==> config.mk <==
export PLATFORM = asap7
export DESIGN_NAME = msj_ctrl
export DESIGN_NICKNAME = d
export VERILOG_FILES = /design/src/rtl/msj_ctrl_pkg.sv /design/src/rtl/msj_auto_timer.sv /design/src/rtl/msj_ctrl.sv
export SDC_FILE = /design/constraint.sdc
export NUM_CORES = 1
export LEC_CHECK = 0
export BUFFER_PORTS_ARGS = -buffer_cell BUFx2_ASAP7_75t_R
export CAP_MARGIN = 20
export CORE_MARGIN = 1
export CORE_UTILIZATION = 35
export CORNER = BC
export CTS_CLUSTER_SIZE = 10
export DETAILED_ROUTE_END_ITERATION = 10
export MAX_ROUTING_LAYER = M5
export SYNTH_ARGS = -nofsm -noshare
export SYNTH_HDL_FRONTEND = slang
export SYNTH_HIERARCHICAL = 1
export SYNTH_MINIMUM_KEEP_SIZE = 0
export SYNTH_SLANG_ARGS = --single-unit
==> constraint.sdc <==
# times in ps, capacitances in fF
create_clock -name clk -period 200 [get_ports clk]
set_input_delay 40 -clock clk [delete_from_list [all_inputs] [get_ports clk]]
set_output_delay 40 -clock clk [all_outputs]
set_load 0.5 [all_outputs]
==> src/rtl/msj_ctrl_pkg.sv <==
// Shared types and constants for the character-message sequencing controller.
package msj_ctrl_pkg;

    localparam int MSJ_W = 8;

    localparam logic SRC_BTN  = 1'b0;
    localparam logic SRC_AUTO = 1'b1;

    typedef enum logic [2:0] {
        IDLE,
        STEP,
        WAIT,
        HOLD,
        RESTART
    } state_t;

endpackage

==> src/rtl/msj_auto_timer.sv <==
// Periodic auto-advance request: one-cycle tick every AUTO_PERIOD cycles while en is high.
// Dropping en clears the count, so re-enabling restarts a full period.
module msj_auto_timer #(
    parameter int AUTO_PERIOD = 100
) (
    input  logic clk,
    input  logic rst,
    input  logic en,
    output logic tick
);

    localparam int CW = $clog2(AUTO_PERIOD);
    localparam logic [CW-1:0] CNT_LAST = CW'(AUTO_PERIOD - 1);

    logic [CW-1:0] cnt_q, cnt_d;

    always_comb begin
        cnt_d = cnt_q;
        tick  = 1'b0;
        if (!en) begin
            cnt_d = '0;
        end else if (cnt_q == CNT_LAST) begin
            cnt_d = '0;
            tick  = 1'b1;
        end else begin
            cnt_d = cnt_q + CW'(1);
        end
    end

    always_ff @(posedge clk or posedge rst) begin
        if (rst) cnt_q <= '0;
        else     cnt_q <= cnt_d;
    end

endmodule

==> src/rtl/msj_ctrl.sv <==
// Arbitrates button/auto advance requests, pulses step, captures msj_f and hands it out on valid/ready.
// The auto-advance timer exists only when MSJ_AUTO_EN is defined; otherwise only the button advances.
module msj_ctrl
    import msj_ctrl_pkg::*;
#(
    parameter int MSG_LEN     = 6,
    parameter int AUTO_PERIOD = 100
) (
    input  logic             clk,
    input  logic             rst,
    input  logic             M,
    input  logic             auto_en,
    input  logic [MSJ_W-1:0] msj_f,
    input  logic             msj_ready,
    output logic             step,
    output logic             fsm_rst,
    output logic [MSJ_W-1:0] msj_out,
    output logic             msj_valid,
    output logic             msj_src,
    output logic             busy
);

    localparam int IDX_W = (MSG_LEN > 1) ? $clog2(MSG_LEN) : 1;
    localparam logic [IDX_W-1:0] IDX_LAST = IDX_W'(MSG_LEN - 1);

    state_t           state_q, state_d;
    logic [IDX_W-1:0] idx_q, idx_d;
    logic [MSJ_W-1:0] out_q, out_d;
    logic             valid_q, valid_d;
    logic             src_q, src_d;
    logic             last_q, last_d;
    logic             s1_q, s2_q, s3_q;
    logic             pend_btn_q, pend_btn_d;
    logic             pend_auto_q, pend_auto_d;
    logic             btn_req, auto_req;
    logic             grant_btn, grant_auto;

    assign btn_req = s2_q & ~s3_q;

`ifdef MSJ_AUTO_EN
    msj_auto_timer #(.AUTO_PERIOD(AUTO_PERIOD)) u_auto_timer (
        .clk  (clk),
        .rst  (rst),
        .en   (auto_en),
        .tick (auto_req)
    );
`else
    localparam int unused_auto_period = AUTO_PERIOD;
    logic unused_auto_en;
    assign unused_auto_en = auto_en;
    assign auto_req       = 1'b0;
`endif

    // A request landing on an already-set flag merges into it (one deep).
    assign pend_btn_d  = btn_req  | (pend_btn_q  & ~grant_btn);
    assign pend_auto_d = auto_req | (pend_auto_q & ~grant_auto);

    always_comb begin
        state_d    = state_q;
        idx_d      = idx_q;
        out_d      = out_q;
        valid_d    = valid_q;
        src_d      = src_q;
        last_d     = last_q;
        grant_btn  = 1'b0;
        grant_auto = 1'b0;
        case (state_q)
            IDLE: begin
                // On a tie, serve whichever source lost the previous grant.
                if (pend_btn_q && (!pend_auto_q || last_q == SRC_AUTO)) begin
                    grant_btn = 1'b1;
                    src_d     = SRC_BTN;
                    last_d    = SRC_BTN;
                    state_d   = STEP;
                end else if (pend_auto_q) begin
                    grant_auto = 1'b1;
                    src_d      = SRC_AUTO;
                    last_d     = SRC_AUTO;
                    state_d    = STEP;
                end
            end
            STEP: state_d = WAIT;
            WAIT: begin
                out_d   = msj_f;
                valid_d = 1'b1;
                state_d = HOLD;
            end
            HOLD: begin
                if (msj_ready) begin
                    valid_d = 1'b0;
                    if (idx_q == IDX_LAST) begin
                        idx_d   = '0;
                        state_d = RESTART;
                    end else begin
                        idx_d   = idx_q + IDX_W'(1);
                        state_d = IDLE;
                    end
                end
            end
            RESTART: state_d = IDLE;
            default: state_d = IDLE;
        endcase
    end

    always_ff @(posedge clk or posedge rst) begin
        if (rst) begin
            state_q     <= IDLE;
            idx_q       <= '0;
            out_q       <= '0;
            valid_q     <= 1'b0;
            src_q       <= SRC_BTN;
            last_q      <= SRC_AUTO;
            s1_q        <= 1'b0;
            s2_q        <= 1'b0;
            s3_q        <= 1'b0;
            pend_btn_q  <= 1'b0;
            pend_auto_q <= 1'b0;
        end else begin
            state_q     <= state_d;
            idx_q       <= idx_d;
            out_q       <= out_d;
            valid_q     <= valid_d;
            src_q       <= src_d;
            last_q      <= last_d;
            s1_q        <= M;
            s2_q        <= s1_q;
            s3_q        <= s2_q;
            pend_btn_q  <= pend_btn_d;
            pend_auto_q <= pend_auto_d;
        end
    end

    assign step      = (state_q == STEP);
    assign fsm_rst   = (state_q == RESTART);
    assign busy      = (state_q != IDLE);
    assign msj_out   = out_q;
    assign msj_valid = valid_q;
    assign msj_src   = src_q;

endmodule

Yosys cells after proc, flatten, opt, wreduce, memory -nomap -nowiden:

Cells that the tools add are included.

* add/sub/neg operators: 1
* bitwise operators: 7
* equal/unequal tests: 7
* mux-type cells: 15
* reduce and logical (&&, ||, !) cells: 11

Operators with widths (count)
* $mux W3: 5
* $pmux W3 S4: 1
* $mux W1: 8
* $reduce_and A2 Y1: 4
* $eq A3 B2 Y1 const B: 2
* $eq A3 B3 Y1 const B: 2
* $reduce_bool A2 Y1: 2
* $add A3 B1 Y3 const B: 1
* $and A1 B1 Y1: 3
* $eq A3 B1 Y1 const B: 1
* $logic_not A3 Y1: 1
* $ne A3 B3 Y1 const B: 1
* $not A1 Y1: 3
* $reduce_bool A3 Y1: 1
* $ne A2 B2 Y1 const B: 1
* $pmux W1 S2: 1
* $logic_and A1 B1 Y1: 1
* $logic_not A1 Y1: 1
* $logic_or A1 B1 Y1: 1
* $or A1 B1 Y1: 1

* flip-flop bits (word level): 22
* bits of input ports: 13
* word-level logic and storage cells: 52
* output and inout bits: 13

Longest topological paths before layout:

Gate-level depths: netlist of the first run.

* word-level depth: 8
* mapped depth: 7
* mapped depth without buffers: 4

Least setup slack after synthesis of the first run:

No wires, ideal clock.

* kind: flip-flop to flip-flop
* start point: reg state_q[0]
* end point: reg idx_q[1]
* data required time: 185.3 ps
* setup time: 14.7 ps
* cell stages (with the launch flop): 5
* buffers on the path: 0
* setup slack: 47.6 ps
* data arrival time: 137.7 ps
* period minus slack after synthesis: 152.4 ps
* cell sequence: DFFASRHQNx1 > INVx1 > AND5x1 > AND3x1 > AO21x1

* word-level cells in the longest chain between the ends: 2

RTL lines
* start: declaration: RTL line msj_ctrl.sv:26 `state_t state_q, state_d;`
* start signal: assignment: RTL line msj_ctrl.sv:119 `state_q <= state_d;`
* $eq A3 B2 Y1: RTL line msj_ctrl.sv:67 `case (state_q)`
* $reduce_and A2 Y1 (no source line)
* end signal: assignment: RTL line msj_ctrl.sv:120 `idx_q <= idx_d;`
* end: declaration: RTL line msj_ctrl.sv:27 `logic [IDX_W-1:0] idx_q, idx_d;`

No other way between the ends.
A chain may end at the register's enable or synchronous reset.

Final worst setup path of the first run:

* start point: reg state_q[1]
* end point: out busy

* word-level cells in the longest chain between the ends: 1

RTL lines
* $reduce_bool A3 Y1: RTL line msj_ctrl.sv:135 `assign busy = (state_q != IDLE);`
* end: declaration: RTL line msj_ctrl.sv:20 `output logic busy`

No other way between the ends.

==> flow_summary.toml, run 1 <==
[placement]
routabilityCongestion = 0.5426
hpwl_um = 183.3
portBuffers = 24

[routing]
m2_length_um = 94
drtIter0Drc = 8
finalWirelength_um = 245
vias_per_cell = 5.047
wl_m4_um = 23
wl_m3_um = 116
first_pass_iters = 2
vias = 974
wl_per_cell_um = 1.269
antenna_left = 0
drc_errors = 0

[setup_path]
critPathLaunchType = "flip-flop"
crit_fanout = 6
path_class = "flip-flop to output port"
crit_path_end_kind = "output port"
critPathBufInv = 2
rrSetupSlack_ps = 25
critPathTopFamily = "flip-flops"
slowest_delay_ps = 59
cp_slowest_cell = "DFFASRHQNx1"
reg2reg_from = "state_q[2]"
r2r_cells = 5
required_ps = 160
path_cells = "AND3x4, INVx2, BUFx2"
crit_arrival_ps = 149
r2r_end = "msj_out[7]"

[sta]
finalCritPeriodShare = 0.9473
setup_violations = 0
period_needed_ps = 189.5
tightest_slew_ps = 76.80
relSlewSlack = 0.7600
tns_ps = 0
timing.fmax_ghz = 5.278
hold_violations = 0
whs_ps = 12.74
finalMaxSlewViolations = 0
clock_skew_ps = 2.970
rsz0062_at_grt = "no"

[synth]
synth_area_leaders = "DFFASRHQNx1, OA21x2, INVx1, NAND2x1, AO21x1"
synth_ff_type = "DFFASRHQNx1"
syn_area_sq_um = 14.52
ys_warn_count = 32
yosys.cell_types.count = 24
yosysSeqAreaShare = 0.5743
yosysTopAreaCellShare = 0.5743
synth-async-reset-ratio = 1.000
synth_common_cells = "DFFASRHQNx1, INVx1, OA21x2"
syn_avg_cell_area_sq_um = 0.1562
synthCells = 93
synth_seq_cells = 22
synth_area_leader_cell = "DFFASRHQNx1"

[layout]
synthToLayoutAreaGrowth_pct = 31.22
multiInputGateArea_sq_um = 4.564
num-fill-cells = 214
layout-drive-gt1-share = 0.3741
diodes = 0
nets = 161
final-seq-area_sq_um = 8.340

[floorplan]
core_region_area_sq_um = 39.57
io-pin-count = 26
start_util = 0.3670
die_w_um = 8.441
die_y_um = 8.441
num_rows = 23
die-area_sq_um = 71.25

[hold_path]
min_from = "M"
min_path_cells = 2
hold_class = "primary input to flip-flop"
min_to = "s1_q"

[grt]
grt_pass1_wl_um = 413
grt_max_degree = 18
grt-ovfl-total = 0
track_usage = 0.06040
grt_pass1_vias = 906

[clocking]
numCtsBuffers = 3
clk_latency_ps = 34
h-tree-depth = 1
cts_tree = "done"
cts.path.max_buffers = 2
cts-root-buf = "BUFx2"
cts_sinks = 22
clk_pin_slew_worst_paths_ps = 27
ctsResizeCount = 0

[power_and_ir_drop]
p_leak_nw = 8.740
power_density_nw_per_um2 = 36020
vdd_drop_max_mv = 8.364
power_mw = 0.6864

[status]
status = "finished clean"

[flow_run]
maxCapViolations = 0
## layer usage
layer	share of wire	track usage
M2	0.38	0.1009
M3	0.47	0.08522
M4	0.094	0.02401
M5	0.041	0.01827
M6	0	-
M7	0	-
## logic make-up after synthesis
family | after synthesis | share of synthesized area
AO/OA/AOI/OAI | 20 | 0.1426
XOR/XNOR | 1 | 0.01104
buffers and inverters | 26 | 0.1084
flip-flops | 22 | 0.5743
other | 1 | 0.003012
AND/OR/NAND/NOR | 23 | 0.1606
## state kept, by name, indices dropped and copies added (netlist names)
register / flops
idx_q: 3
last_q: 1
msj_out: 8
msj_src: 1
msj_valid: 1
pend_auto_q: 1
pend_btn_q: 1
s1_q: 1
s2_q: 1
s3_q: 1
state_q: 3
## final cells by class
type                    instances  area share
tie cells                      22     0.05050
inverters                      23     0.05356
multi-input cells              44      0.2395
repair buffers                 32      0.1278
well taps                      46     0.07039
flip-flops and latches         22      0.4376
clock buffers                   4     0.02066
## repair_timing
item / 4_1_cts / 5_1_grt
endpoints found under the hold margin: 0 / 1
setup endpoints to repair: 0 / 2
setup buffers: 0 / 6
hold buffers: 0 / 1
## layout by cell type (no fill, tap or decap)
cell and n:
NOR2x1 2, AOI21x1 1, XNOR2x2 1, BUFx2 28, OAI21x1 1, AND5x1 1
AND3x4 1, INVx1 22, AO32x1 1, OR2x2 1, DFFASRHQNx1 22, AND3x1 3
OA211x2 1, BUFx3 7, INVx2 1, AO22x1 1, AND4x2 1, BUFx8 1
TIEHIx1 22, NAND2x1 10, OA21x2 11, OR4x1 1, AO21x1 4, AND4x1 1
NAND2x2 2
## worst register-to-register path: cells and delay by family (launching register included)
kind	cells	stage delay, ps
simple gates	3	63
flops	1	61
buf+inv	1	22
compound gates	1	17
## power by group
| part | switching, mW | internal, mW | leakage, nW |
|---|---|---|---|
| Combinational | 0.138 | 0.166 | 5.88 |
| Clock | 0.0493 | 0.0429 | 0.283 |
| Sequential | 0.0531 | 0.237 | 2.58 |
| Total | 0.240 | 0.446 | 8.74 |
## worst max-delay path by stage
stage	end	slack (ps)	from	depth (start not counted)
finish	busy	11	state_q[1]	3
global route	busy	4	state_q[1]	3
CTS	busy	0.9	state_q[2]	3
detailed placement	msj_out[1]	39	state_q[2]	3
global placement	msj_out[2]	41	state_q[2]	3
floorplan	idx_q[1]	48	state_q[0]	4
## stage by stage
| stage | setup WS (ps) | cells | instance area, sq um | util |
|---|---|---|---|---|
| 3_3_place_gp | 40.98 | 182 | 18.06 | 0.4565 |
| 5_1_grt | 3.879 | 193 | 19.06 | 0.4816 |
| 3_5_place_dp | 39.06 | 182 | 18.06 | 0.4565 |
| 6_report | 10.54 | 193 | 19.06 | 0.4816 |
| 4_1_cts | 0.8944 | 186 | 18.46 | 0.4665 |
| 2_1_floorplan | 47.61 | 114 | 15.44 | - |
Note: power is estimated with default switching activity, not from simulation.
==> run 2, diff against run 1 <==
CTS_BUF_LIST = BUFx16f_ASAP7_75t_R   (was not set)
==> run 2 against run 1 <==
Combinational power is 7.9% lower. Die area stayed put. Global-route usage is 0.19 points lower. Design area is 0.15% higher. Setup slack better by 3.0 ps. Non-clock buffer count is 7 lower.
==> flow_summary.toml, run 2 (same netlist as run 1, synthesis figures left out) <==
[status]
status = "finished clean"

[setup_path]
cp_slowest_cell = "DFFASRHQNx1"
required_ps = 160
critPathTopFamily = "flip-flops"
crit_fanout = 8
r2r_cells = 3
path_cells = "AND3x4, INVx2, BUFx2"
rrSetupSlack_ps = 36
reg2reg_from = "state_q[2]"
path_depth = 3
slowest_delay_ps = 63
crit_path_end_kind = "output port"
critPathBufInv = 2
cp-endpoint = "busy"
crit_arrival_ps = 146
r2r_end = "msj_out[5]"
startpoint = "state_q[2]"
critPathLaunchType = "flip-flop"
path_class = "flip-flop to output port"

[hold_path]
hold_class = "primary input to flip-flop"
min_path_cells = 1

[sta]
timing.fmax_ghz = 5.363
setup_violations = 0
tns_ps = 0
finalMaxSlewViolations = 0
clock_skew_ps = 1.489
tightest_slew_ps = 76.78
rsz0062_at_grt = "no"
finalCritPeriodShare = 0.9324
relSlewSlack = 0.7601
period_needed_ps = 186.5
hold_violations = 0

[layout]
layout_common_cells = "BUFx2, INVx1, DFFASRHQNx1, TIEHIx1, OA21x2"
utilization = 0.4823
synthToLayoutAreaGrowth_pct = 31.42
nets = 154
layout-drive-gt1-share = 0.3429
final_common_cell = "BUFx2"
largest_register_ff_count = 8
diodes = 0
fin_area_sq_um = 19.09
final_cells = 186

[grt]
track_usage = 0.05847
grt_pass1_wl_um = 406
grt-ovfl-total = 0
grt_pass1_vias = 901
grt_max_degree = 18

[clocking]
cts-root-buf = "BUFx16f"
ctsResizeCount = 0
clk_pin_slew_worst_paths_ps = 9
cts.hold.buffers_added = 0
numCtsBuffers = 3
h-tree-depth = 1
cts_sinks = 22
postCtsSetupRepairBufs = 0
cts_tree = "done"
clk_latency_ps = 28
cts.path.max_buffers = 2

[power_and_ir_drop]
p_sw_mw = 0.2482
p_seq_frac = 0.382
power_density_nw_per_um2 = 40740
sw_frac_of_total = 0.3192
combPwrFrac = 0.360
intPower_mw = 0.5293
p_leak_nw = 8.774
vdd_drop_max_mv = 11.66
power.share.clock = 0.258

[routing]
finalWirelength_um = 236
antenna_left = 0
drc_errors = 0
vias = 944
vias_per_cell = 5.075
wl_per_cell_um = 1.269
drtIter0Drc = 7
first_pass_iters = 2

[placement]
hpwl_um = 183.3
dpl_cell_area_sq_um = 18.06
routabilityCongestion = 0.5426
place_inst = 182
portBuffers = 24

[flow_run]
maxCapViolations = 0

[floorplan]
die-area_sq_um = 71.25
die_w_um = 8.441
die_y_um = 8.441
num_rows = 23
core_region_area_sq_um = 39.57
io-pin-count = 26
start_util = 0.3670
run 2: cell types whose count changed in the layout (fill, tap and decap cells not counted):
cell	before	now
BUFx8	1	0
BUFx2	28	24
BUFx16f	0	3
BUFx3	7	1
INVx2	1	2
run 2: final cells by class:
type	count	area (sq um)
Fill cell	209	20.48
Sequential cell	22	8.340
Multi-Input combinational cell	44	4.564
Timing Repair Buffer	25	1.837
Tap cell	46	1.341
Inverter	23	1.021
Clock buffer	3	0.9623
Tie cell	22	0.9623
Clock inverter	1	0.05832
run 2: metal layers:
layer  routed length (um)  global-route usage
M7                      0                   -
M6                      0                   -
M5                      9             0.01449
M4                     27             0.02041
M3                    110             0.08384
M2                     88              0.1015
run 2: worst reg2reg max path, stage delays in order (launching register included):
cell and delay [ps]:
DFFASRHQNx1 63, NAND2x2 19, OR2x2 39, OA21x2 30
run 2: how the worst min path moves through the flow:
stage / startpoint / to / slack (ps)
6_report: M / s1_q / 11
5_1_grt: M / s1_q / 10
4_1_cts: M / s1_q / 11
3_5_place_dp: s1_q / s2_q / 33
3_3_place_gp: s1_q / s2_q / 32
2_1_floorplan: M / s1_q / 30
run 2: metrics by stage:
step                      power (mW)  hold WS, ps  setup WS [ps]
after detailed placement      0.5805        32.54          39.06
after CTS                     0.7829        11.00          13.35
after global routing          0.8069        9.822          8.171
final                         0.7775        10.78          13.53
after global placement        0.5742        31.65          40.98
after floorplan               0.5440        30.03          47.61
run 2: power groups by stage:
| stage | clock network (mW) | registers [mW] | logic [mW] |
|---|---|---|---|
| final | 0.201 | 0.297 | 0.280 |
| after global routing | 0.209 | 0.301 | 0.297 |
| after CTS | 0.203 | 0.297 | 0.282 |
| after detailed placement | 0 | 0.300 | 0.281 |
| after global placement | 0 | 0.298 | 0.276 |
| after floorplan | 0 | 0.293 | 0.251 |
